`src/rtl/rom_read_arbiter.sv`:
```
// -----------------------------------------------------------------------------
// rom_read_arbiter
//
// Shares one asynchronous, read-only lookup ROM between two independent
// requesters. An idle cycle arbitrates between the pending requests, latches
// the winner's address into a register that drives the ROM, and acknowledges
// the winner. The following cycle (READ) captures the ROM word and returns it
// to the winner with a one-cycle valid pulse. One read completes every two
// cycles.
//
// Build option:
//   ROM_READ_ARBITER_FIXED_PRIO_EN  defined   -> port 0 always wins a tie
//                                   undefined -> round-robin between ports
//
// Ports:
//   clk        in   system clock, rising edge
//   reset      in   synchronous active-high reset
//   req0/req1  in   read request, held with a stable address until ack
//   addr0/1    in   read address
//   ack0/1     out  one-cycle pulse: request accepted, address latched
//   rdata0/1   out  read data, holds last returned word
//   rvalid0/1  out  one-cycle pulse: rdata updated this cycle
//   rom_addr   out  registered ROM address
//   rom_data   in   combinational ROM read data
//   busy       out  high while a read is in flight (not IDLE)
// -----------------------------------------------------------------------------
module rom_read_arbiter #(
  parameter int ADDR_WIDTH = 3,
  parameter int DATA_WIDTH = 2
) (
  input  logic                  clk,
  input  logic                  reset,
  input  logic                  req0,
  input  logic [ADDR_WIDTH-1:0] addr0,
  output logic                  ack0,
  output logic [DATA_WIDTH-1:0] rdata0,
  output logic                  rvalid0,
  input  logic                  req1,
  input  logic [ADDR_WIDTH-1:0] addr1,
  output logic                  ack1,
  output logic [DATA_WIDTH-1:0] rdata1,
  output logic                  rvalid1,
  output logic [ADDR_WIDTH-1:0] rom_addr,
  input  logic [DATA_WIDTH-1:0] rom_data,
  output logic                  busy
);

  localparam logic [0:0] IDLE = 1'b0;
  localparam logic [0:0] READ = 1'b1;

  logic [0:0]            state;
  logic                  gnt;
  logic                  win_valid;
  logic                  win_port;
  logic [ADDR_WIDTH-1:0] win_addr;

`ifndef ROM_READ_ARBITER_FIXED_PRIO_EN
  // Port that was served most recently; resets to 1 so port 0 wins the
  // first tie after reset.
  logic                  last_grant;
`endif

  // Arbitration: a lone request always wins; a tie is broken either by
  // fixed priority to port 0 or by handing the grant to the port that was
  // not served last.
  always_comb begin
    win_valid = req0 | req1;
`ifdef ROM_READ_ARBITER_FIXED_PRIO_EN
    win_port  = req0 ? 1'b0 : 1'b1;
`else
    if (req0 && req1) begin
      win_port = ~last_grant;
    end else begin
      win_port = req0 ? 1'b0 : 1'b1;
    end
`endif
    win_addr = win_port ? addr1 : addr0;
  end

  // Sequencer: IDLE latches the winner and acks it; READ samples the ROM
  // (whose address has been stable since the start of the cycle) and
  // returns the word. rvalid is a pulse, so it is cleared every cycle
  // unless READ is finishing.
  always_ff @(posedge clk) begin
    if (reset) begin
      state      <= IDLE;
      gnt        <= 1'b0;
      rom_addr   <= '0;
      ack0       <= 1'b0;
      ack1       <= 1'b0;
      rvalid0    <= 1'b0;
      rvalid1    <= 1'b0;
      rdata0     <= '0;
      rdata1     <= '0;
`ifndef ROM_READ_ARBITER_FIXED_PRIO_EN
      last_grant <= 1'b1;
`endif
    end else begin
      rvalid0 <= 1'b0;
      rvalid1 <= 1'b0;
      case (state)
        IDLE: begin
          if (win_valid) begin
            rom_addr <= win_addr;
            gnt      <= win_port;
            ack0     <= ~win_port;
            ack1     <= win_port;
            state    <= READ;
          end
        end
        READ: begin
          ack0 <= 1'b0;
          ack1 <= 1'b0;
          if (gnt) begin
            rdata1  <= rom_data;
            rvalid1 <= 1'b1;
          end else begin
            rdata0  <= rom_data;
            rvalid0 <= 1'b1;
          end
`ifndef ROM_READ_ARBITER_FIXED_PRIO_EN
          last_grant <= gnt;
`endif
          state <= IDLE;
        end
        default: begin
          ack0  <= 1'b0;
          ack1  <= 1'b0;
          state <= IDLE;
        end
      endcase
    end
  end

  assign busy = (state != IDLE);

endmodule

```
`config.mk`:
```
export PLATFORM = asap7
export DESIGN_NAME = rom_read_arbiter
export DESIGN_NICKNAME = d
export VERILOG_FILES = /design/src/rtl/rom_read_arbiter.sv
export SDC_FILE = /design/constraint.sdc
export NUM_CORES = 1
export LEC_CHECK = 0
export ABC_CLOCK_PERIOD_IN_PS = 360
export BUFFER_PORTS_ARGS = -buffer_cell BUFx2_ASAP7_75t_R
export CORE_AREA = 1.5 1.5 6.8 7
export CORNER = BC
export CTS_CLUSTER_SIZE = 20
export DETAILED_ROUTE_END_ITERATION = 8
export DIE_AREA = 0 0 8.3 8.5
export PLACE_DENSITY = 0.6
export SYNTH_ARGS = -nofsm -noshare
export SYNTH_HDL_FRONTEND = slang
export SYNTH_SLANG_ARGS = --single-unit
```
`constraint.sdc`:
```
# times in ps, capacitances in fF
create_clock -name clk -period 360 [get_ports clk]
set_input_delay 18 -clock clk [delete_from_list [all_inputs] [get_ports clk]]
set_output_delay 18 -clock clk [all_outputs]
set_load 0.5 [all_outputs]
```
# Word-level counts from Yosys, hierarchy flattened
# Index checks and enable logic that the tools add are counted.
# op_classes
eq_ne	1
mux	11
n_bitwise	5
n_reduce_logical	5
# op_table
op	n
1-bit 2-to-1 mux	7
1-bit case mux with 2 select lines	3
2-bit AND reduction	3
1-bit NOT	4
3-bit 2-to-1 mux	1
2-bit inequality test, second input constant	1
2-bit OR reduction	1
1-bit logical AND	1
1-bit OR	1
# totals
register_bits	14
in_bits	12
output_inout_bits	12
word_cells	32

# Logic depth before layout (Yosys ltp)
# Gate-level depths: netlist of run 1.
# logic_depth
word_depth	5
mapped_depth	5
ltp_nobuf	3

# Worst setup path after synthesis of run 1
# OpenSTA, ideal clock, no wires.
# synth_timing
path_kind	register to register
from	register last_grant
to	register ack0
setup_time_ps	15.3
t_arrival_ps	106.4
required_ps	344.7
slack_ps	238.3
path_stages_with_launch	4
n_path_buf	0
period_less_slack_ps	121.7
path_cell_list	DFFHQNx1 NAND2x1 AO22x1 AND3x1
# synth_via
elab_chain_cells	5
# synth_lines
element	line	source
start: declaration	60	logic last_grant;
start signal: assignment	122	last_grant <= gnt;
1-bit NOT	72	win_port = ~last_grant;
1-bit 2-to-1 mux	71	if (req0 && req1) begin
1-bit NOT	106	ack0 <= ~win_port;
1-bit 2-to-1 mux	103	if (win_valid) begin
1-bit case mux with 2 select lines	101	case (state)
end signal: assignment	106	
end: declaration	35	output logic ack0,
# No other way between the ends. The select of a mux whose other input is x is not followed.
# A chain may end at the register's enable or synchronous reset.

# Worst setup path after layout of run 1
# layout_timing
from	register state, in the netlist busy
to	output busy
# layout_rtl
element	line	source
start: declaration	51	logic [0:0] state;
start signal: assignment	86	state <= IDLE;
start signal: assignment	108	state <= READ;
start signal: assignment	124	state <= IDLE;
end: declaration	45	output logic busy
# No word-level cell between the ends.

==> results.tsv, run 1 <==
metric	value	unit
combPwrFrac	19.9	%
grt_pass1_wl	286	um
slowest_stage	DFFHQNx1	
outcome	finished clean	
worstReg2RegEnd	rom_addr[1]$_SDFFE_PP0P_	
whs_endpoint	gnt$_SDFFE_PP0P_	
num_rows	19	
avgSynthCellArea	0.1302	um2
fin_hold_ws	4.666	ps
syn_inst	72	
totalNegativeSetupSlack	0	ps
fin_nets	108	
syn-num-nets	84	
min_period	140.7	ps
fp.dieW	8.300	um
drc	0	
synth_cell_types	20	
cts_setup_buffers	0	
cts-root-buf	BUFx2	
endpoint_kind	output port	
p_int	88.55	uW
holdPathStages	2	
clock_sinks	14	
finalMaxSlewViolations	0	
setup_ws	219.3	ps
grt_pass1_vias	636	
multiInputGateArea	3.951	um2
drv_cap	0	
grtUsageTotal	3.224	%
grt_overflow	0	
yosys_warnings	1	
ys.flop_type	DFFHQNx1	
path_delay_family	flip-flops	
place_inst	129	
r2r_start	busy$_SDFF_PP0_	
powerDensity	10170	mW/mm2
rsz0062_at_grt	no	
critPathMaxStageDelay	58	ps
drive_gt1_share	42.55	%
ant_nets	0	
cp.buffers_inverters	2	
core-area	26.87	um2
setup_viol	0	
diodes	0	
preCtsSetupSlack	226.8	ps
first_pass_iters	3	
die_height	8.500	um
crit_type	flip-flop to output port	
cts_tree	done	
switching_power	32.59	uW
ctsHoldBuffers	0	
place_area	11.69	um2
leakagePower	6.090	nW
hold_violations	0	
gp_congestion	0.4858	
synthTopCellsByCount	INVx1 (16), DFFHQNx1 (14), AND2x2 (5), OA211x2 (5), AO21x1 (4)	
hold_path_class	input port to flip-flop	
vias	626	
ir_worst_vdd	4.075	mV
power_frac_seq	55.9	%
finalInstanceArea	11.91	um2
postLayoutCoreUtil	44.33	%
clk_latency	30	ps
grt_start_max_net_pins	12	
synth_most_common_cell	INVx1	
path_max_fanout	9	
swShare	26.90	%
start_kind	flip-flop	
finalWirelength	167	um
hold_start	reset	
async_flop_share	0	%
yosysTopAreaCell	DFFHQNx1	
tightest_slew	59.88	ps
netlist_top_cells_area	DFFHQNx1 (44%), INVx1 (7.5%), OA211x2 (6.2%), AND2x2 (4.7%), AOI221x1 (4.4%)	
port_buffers	23	
final.setup_skew	1.671	ps
io_pins	24	
instances_no_fill	132	
yosysTopAreaCellShare	43.55	%
cts_buffers	3	
fmax	7109	MHz
synth-seq-cells	14	
crit_required	342	ps
area_growth	27.06	%
r2r_cells	3	
final.period_utilization	39.07	%
cts_max_path_buffers	2	
route.detailed.vias_per_inst	4.742	
htree_levels	1	
p_clk_share	24.1	%
n_fill_cell	168	
clkTransAtPathRegs	18	ps
dpl.hpwl	139.9	um
seq_area	4.082	um2
relSlewSlack	81.29	%
crit_chain	INVx2, BUFx2	
ff2ff_setup_slack	231	ps
netlist_area	9.375	um2
die-area	70.55	um2
seq_area_frac_synth	43.55	%
crit_arrival	123	ps
cts-resized-gates	0	
start_util	34.89	%
drtIter0Drc	7	
wl_per_cell	1.265	um
p_total	121.1	uW
==> kinds of logic (layout without fill, tap and decap cells) <==
family / Yosys count / in the layout / synth area share [%]
buffers and inverters: 22 / 44 / 14.31
AO/OA/AOI/OAI: 20 / 20 / 27.22
AND/OR/NAND/NOR: 16 / 16 / 14.93
flip-flops: 14 / 14 / 43.55
==> per-layer routing <==
metal  part of all wire, %  wire (um)  global-route usage [%]  vias up
M3                      36         60                   5.098       30
M6                       0          0                       0        0
M2                      44         73                   6.756      311
M7                       0          0                       0        -
M5                     4.2          7                   1.465        0
M4                      16         26                   2.758        9
M1                       -          -                       -      276
==> area by class of cell <==
| class | count | area share (%) |
|---|---|---|
| Sequential cell | 14 | 34.27 |
| Multi-Input combinational cell | 36 | 33.17 |
| Timing Repair Buffer | 23 | 14.08 |
| Tap cell | 38 | 9.302 |
| Inverter | 18 | 7.344 |
| Clock buffer | 3 | 1.836 |
==> power by group through the flow <==
stage / Sequential [mW] / Clock (mW) / Combinational, mW
after floorplan: 0.0688 / 0 / 0.0189
after global placement: 0.0699 / 0 / 0.0244
after detailed placement: 0.0698 / 0 / 0.0245
after CTS: 0.0678 / 0.0301 / 0.0246
after global routing: 0.0680 / 0.0316 / 0.0257
final: 0.0678 / 0.0292 / 0.0241
==> flip-flops by register name, summed over array words and instances (netlist names) <==
register,flops
last_grant,1
gnt,1
rdata0,2
rvalid1,1
rdata1,2
busy,1
ack1,1
rvalid0,1
rom_addr,3
ack0,1
==> worst max-delay path by stage <==
| stage | startpoint | endpoint | depth (start not counted) |
|---|---|---|---|
| 6_report | busy$_SDFF_PP0_ | busy | 2 |
| 5_1_grt | busy$_SDFF_PP0_ | busy | 2 |
| 4_1_cts | busy$_SDFF_PP0_ | busy | 2 |
| 3_5_place_dp | busy$_SDFF_PP0_ | rom_addr[1]$_SDFFE_PP0P_ | 3 |
| 3_3_place_gp | busy$_SDFF_PP0_ | rom_addr[1]$_SDFFE_PP0P_ | 3 |
| 2_1_floorplan | last_grant$_SDFFE_PP1P_ | ack0$_SDFFE_PP0P_ | 3 |
==> cell usage in the layout, fill, tap and decap left out, types with 2 or more instances in the layout <==
| master | netlist | routed |
|---|---|---|
| AND2x2 | 5 | 5 |
| AND3x1 | 3 | 3 |
| AO21x1 | 4 | 4 |
| AOI211x1 | 2 | 2 |
| AOI21x1 | 3 | 3 |
| AOI221x1 | 2 | 2 |
| BUFx2 | 0 | 26 |
| DFFHQNx1 | 14 | 14 |
| INVx1 | 16 | 16 |
| NAND2x1 | 3 | 3 |
| NOR2x1 | 2 | 2 |
| OA211x2 | 5 | 5 |
| OAI21x1 | 2 | 2 |
| OR3x1 | 2 | 2 |
No activity file was read; power rests on OpenSTA's default activity.
==> run 2, diff against run 1 <==
ABC_CLOCK_PERIOD_IN_PS = 130   (was 360)
clock period = 130 ps   (was 360 ps; I/O delays follow)
==> run 2 against run 1 <==
  * Sequential power increased to 2.8 times the previous value
  * Global-route usage decreased by 0.071 points
  * Flip-flop and latch count unchanged
  * Total power increased to 2.8 times the previous value
==> results.tsv, run 2 (same netlist as run 1, synthesis figures left out) <==
metric	value	unit
htree_levels	1	
powerDensity	27240	mW/mm2
fin_nets	116	
dr_wl_m3	63	um
area_growth	33.90	%
clock_sinks	14	
crit_type	flip-flop to flip-flop	
grt_overflow	0	
swShare	26.59	%
min_period	122.3	ps
cts_tree	done	
start_util	34.89	%
start_kind	flip-flop	
largest_reg_flops	3	
rsz0062_at_grt	no	
clk_latency	30	ps
num_rows	19	
endpoint_kind	flip-flop	
first_pass_iters	1	
finalWirelength	170	um
postLayoutCoreUtil	46.72	%
hold_path_class	input port to flip-flop	
io_pins	24	
grt_start_max_net_pins	12	
switching_power	90.92	uW
finalInstanceArea	12.55	um2
slowest_stage	DFFHQNx2	
crit_required	161	ps
crit_chain	BUFx3, OA211x2, OA22x2	
fp.dieW	8.300	um
cts_max_path_buffers	2	
hold_violations	0	
n_fill_cell	160	
wl_m2	76	um
grt_pass1_vias	653	
drv_cap	0	
critPathMaxStageDelay	55	ps
setup_viol	0	
path_max_fanout	7	
cts-root-buf	BUFx2	
fmax	8175	MHz
dpl.hpwl	142.1	um
p_int	251.0	uW
path_delay_family	flip-flops	
regMostFlops	rom_addr	
die_height	8.500	um
relSlewSlack	88.14	%
layout_common_cells	BUFx2 (31), INVx1 (16), DFFHQNx1 (13)	
port_buffers	23	
ant_nets	0	
grt_pass1_wl	281	um
cts_buffers	3	
layout_commonest_cell	BUFx2	
crit_arrival	153	ps
gp_congestion	0.4982	
outcome	finished clean	
drtIter0Drc	0	
clkTransAtPathRegs	18	ps
top_regs	rom_addr (3), rdata0 (2), rdata1 (2)	
place_area	11.87	um2
ir_worst_vdd	9.347	mV
drc	0	
drive_gt1_share	48.04	%
tightest_slew	37.94	ps
die-area	70.55	um2
p_total	341.9	uW
totalNegativeSetupSlack	0	ps
final.period_utilization	94.09	%
wl_m4	24	um
leakagePower	6.635	nW
power_frac_seq	55.0	%
route.detailed.vias_per_inst	4.843	
cp.buffers_inverters	1	
core-area	26.87	um2
diodes	0	
p_clk_share	23.4	%
vias	678	
finalMaxSlewViolations	0	
wl_per_cell	1.214	um
fin_hold_ws	0.1762	ps
grtUsageTotal	3.154	%
combPwrFrac	21.6	%
final.setup_skew	1.900	ps
[run 2: cell types whose count changed in the layout (fill, tap and decap cells not counted)]
cell,previous run,this run
DFFHQNx1,14,13
BUFx3,0,3
BUFx2,26,31
DFFHQNx2,0,1
[run 2: final timing paths]
path | start | to | slack, ps | depth (start not counted)
setup / recovery | busy$_SDFF_PP0_ | rom_addr[1]$_SDFFE_PP0P_ | 8 | 3
hold / removal | addr1[2] | rom_addr[2]$_SDFFE_PP0P_ | 0.2 | 4
setup reg to reg | busy$_SDFF_PP0_ | rom_addr[1]$_SDFFE_PP0P_ | 8 | 3
hold reg to reg | rom_addr[0]$_SDFFE_PP0P_ | rom_addr[0]$_SDFFE_PP0P_ | 43 | 1
[run 2: final cells by class]
type	instances	area, um2	area share [%]
sequential	14	4.097	32.64
multi-input combinational	36	3.951	31.47
timing repair buffer	31	2.304	18.35
tap	38	1.108	8.827
inverter	18	0.8748	6.969
clock buffer	3	0.2187	1.742
[run 2: power by group through the flow]
stage,clock [mW],sequential [mW],combinational [mW]
3_5_place_dp,0,0.194,0.0701
3_3_place_gp,0,0.194,0.0699
6_report,0.0800,0.188,0.0740
2_1_floorplan,0,0.190,0.0522
4_1_cts,0.0819,0.188,0.0735
5_1_grt,0.0858,0.188,0.0786
[run 2: repair_timing]
| action | CTS | global route |
|---|---|---|
| gates resized for setup | 1 | 0 |
| setup buffers | 0 | 1 |
| setup endpoints to repair | 3 | 1 |
| hold endpoints to repair | 9 | 0 |
| hold buffers | 5 | 0 |
[run 2: worst min-delay path: stages]
cell and delay, ps:
BUFx2 10, INVx1 5, AO21x1 10, AOI221x1 10
[run 2: metrics by stage]
step / setup WS, ps / std cells
detailed placement: 0.009187 / 131
global placement: 2.273 / 131
global route: 3.466 / 140
CTS: 4.245 / 139
finish: 7.680 / 140
floorplan: 8.333 / 72
[run 2: routing by layer]
layer	vias up	part of all wire, %	global-route usage [%]
M1	292	-	-
M2	339	45	6.818
M3	38	37	5.007
M4	9	14	2.700
M5	0	2.9	1.160
M6	0	0	0
M7	-	0	0
==> run 3, diff against run 2 <==
ABC_AREA = 1   (was unset)
CORE_AREA = 1.5 1.5 6.9 7.1   (was 1.5 1.5 6.8 7)
DIE_AREA = 0 0 8.4 8.6   (was 0 0 8.3 8.5)
==> run 3 against run 2 <==
  * Flip-flop and latch count did not move
  * Clock skew about the same
  * Sequential power decreased by 3%
  * Total power increased by 4.1%
  * Worst setup slack worse by 1.7 ps
  * Synthesized cell count up 2.8%
  * Utilization grew 1.2 points
  * Critical path depth increased by 3
  * Critical path type unchanged
  * Largest cell class is now multi-input gates
==> results.tsv, run 3 <==
metric	value	unit
r2r_start	last_grant$_SDFFE_PP1P_	
syn-num-nets	86	
grt_pass1_wl	301	um
ir_worst_vdd	10.76	mV
hold_path_class	input port to flip-flop	
ys.flop_type	DFFHQNx1	
relSlewSlack	85.66	%
grt_use_m2	5.928	%
async_flop_share	0	%
htree_levels	1	
vias	702	
critPathMaxStageDelay	43	ps
fin_nets	129	
busiest_layer	M3	
wl_per_cell	1.200	um
layout_common_cells	BUFx2 (39), INVx1 (17), DFFHQNx1 (13)	
die_height	8.600	um
area_growth	43.58	%
yosys_warnings	1	
multiInputGateArea	4.330	um2
start_util	33.38	%
layout_commonest_cell	BUFx2	
clkTransAtPathRegs	18	ps
synth_compound_area_share	24.81	%
worstReg2RegEnd	ack1$_SDFFE_PP0P_	
clk_latency	31	ps
gp_congestion	0.4738	
fmax	8061	MHz
grt_use_m4	2.914	%
drtIter0Drc	6	
synthTopCellsByCount	INVx1 (17), DFFHQNx1 (14), AOI21x1 (12)	
m3_usage	6.224	%
leakagePower	7.517	nW
yosysTopAreaCellShare	42.36	%
endpoint_kind	flip-flop	
synth_cell_types	19	
path_max_fanout	4	
ff2ff_setup_slack	6	ps
crit_arrival	148	ps
yosysTopAreaCell	DFFHQNx1	
hold_violations	0	
dpl.hpwl	148.1	um
synth_most_common_cell	INVx1	
netlist_top_cells_area	DFFHQNx1 (42%), AOI21x1 (15%), INVx1 (7.7%), NAND2x1 (6.4%), NOR2x2 (4.5%)	
grt_pass1_vias	708	
largest_reg_flops	3	
netlist_area	9.637	um2
crit_type	flip-flop to flip-flop	
synth-seq-cells	14	
cts-root-buf	BUFx2	
cts_tree	done	
min_period	124.0	ps
final.period_utilization	95.42	%
outcome	finished clean	
avgSynthCellArea	0.1302	um2
crit_required	154	ps
num_rows	20	
io_pins	24	
synth_comb_area_leader	compound AO/OA/AOI/OAI gates	
postLayoutCoreUtil	47.93	%
first_pass_iters	2	
crit_chain	NAND2x1, AND2x4, INVx4, NAND2x2, AOI21x1, BUFx2	
seq_area_frac_synth	42.36	%
r2r_cells	6	
powerDensity	25730	mW/mm2
clock_sinks	14	
finalMaxSlewViolations	0	
diodes	0	
cts_buffers	3	
drc	0	
start_kind	flip-flop	
n_fill_cell	161	
hold_start	addr1[0]	
fin_hold_ws	0.6848	ps
tightest_slew	45.88	ps
p_total	356.0	uW
synth-adder-area-share	0	%
finalWirelength	186	um
die-area	72.24	um2
slowest_stage	DFFHQNx1	
synth-simple-area-share	19.52	%
final.setup_skew	1.859	ps
core-area	28.87	um2
holdPathStages	5	
setup_viol	0	
instances_no_fill	155	
cts_max_path_buffers	2	
drive_gt1_share	48.70	%
cp.buffers_inverters	2	
grt_overflow	0	
grt_start_max_net_pins	8	
syn_inst	74	
top_regs	rom_addr (3), rdata0 (2), rdata1 (2)	
route.detailed.vias_per_inst	4.529	
whs_endpoint	rom_addr[0]$_SDFFE_PP0P_	
regMostFlops	rom_addr	
place_inst	138	
path_delay_family	flip-flops	
fp.dieW	8.400	um
seq_area	4.097	um2
port_buffers	23	
drv_cap	0	
ant_nets	0	
synth_xor_area_share	0	%
grtUsageTotal	3.295	%
[run 3: cell count changes after synthesis, moves of 2 or more]
cell | previous run | this run
OA211x2 | 5 | 0
AOI21x1 | 3 | 12
NAND2x1 | 3 | 7
AO21x1 | 4 | 0
AND3x1 | 3 | 1
OR3x1 | 2 | 0
AOI221x1 | 2 | 0
BUFx3 | 2 | 0
OA21x2 | 0 | 2
AND2x2 | 5 | 1
NOR2x2 | 0 | 3
INVx4 | 0 | 2
[run 3: cell families (layout without fill, tap and decap cells)]
kind of cell / count (synthesis) / in the layout
buffers and inverters: 22 / 63
and+or+nand+nor: 18 / 18
AOI/OAI and AO/OA: 20 / 20
DFF: 14 / 14
[run 3: cell type report]
| class | count | area share [%] |
|---|---|---|
| multi-input combinational | 38 | 31.30 |
| sequential | 14 | 29.61 |
| timing repair buffer | 39 | 20.86 |
| tap | 40 | 8.430 |
| inverter | 21 | 8.219 |
| clock buffer | 3 | 1.581 |
[run 3: power breakdown]
part / switching, mW / leakage (nW) / internal (mW)
logic: 0.0489 / 5.11 / 0.0428
registers: 0.00589 / 2.28 / 0.177
clock network: 0.0497 / 0.130 / 0.0314
[run 3: worst max-delay path by stage]
stage | to | depth (start not counted) | startpoint | slack, ps
after floorplan | rom_addr[2]$_SDFFE_PP0P_ | 5 | busy$_SDFF_PP0_ | 4
after global placement | rom_addr[1]$_SDFFE_PP0P_ | 5 | busy$_SDFF_PP0_ | 6
after detailed placement | rom_addr[2]$_SDFFE_PP0P_ | 5 | busy$_SDFF_PP0_ | 5
after CTS | ack1$_SDFFE_PP0P_ | 5 | busy$_SDFF_PP0_ | 3
after global routing | ack1$_SDFFE_PP0P_ | 6 | last_grant$_SDFFE_PP1P_ | -0.03
final | ack1$_SDFFE_PP0P_ | 6 | last_grant$_SDFFE_PP1P_ | 6
[run 3: timing repair]
action                                  in CTS  in global routing
hold endpoints to repair                    10                  2
hold buffers                                11                  2
endpoints found under the setup margin       0                  1
gates resized for setup                      0                  2
setup buffers                                0                  1
[run 3: metrics by stage]
stage | setup TNS (ps) | worst slack (ps) | area, um2
floorplan | 0 | 4.478 | 9.637
global placement | 0 | 6.106 | 12.51
detailed placement | 0 | 5.487 | 12.51
CTS | 0 | 2.907 | 13.53
global route | -0.03451 | -0.03451 | 13.84
finish | 0 | 5.952 | 13.84
[run 3: per-layer routing]
metal  share of wire, %  routed length [um]  vias to the layer above
M7                    0                   0                        -
M6                    0                   0                        0
M5                  4.8                   9                        0
M4                   12                  22                       12
M3                   47                  87                       29
M2                   36                  67                      353
M1                    -                   -                      308
[run 3: worst reg2reg max path, delay by kind of cell (launching register included)]
family / cells / stage delay (ps)
buffers and inverters: 2 / 25
and+or+nand+nor: 3 / 41
AOI/OAI and AO/OA: 1 / 9
DFF: 1 / 43
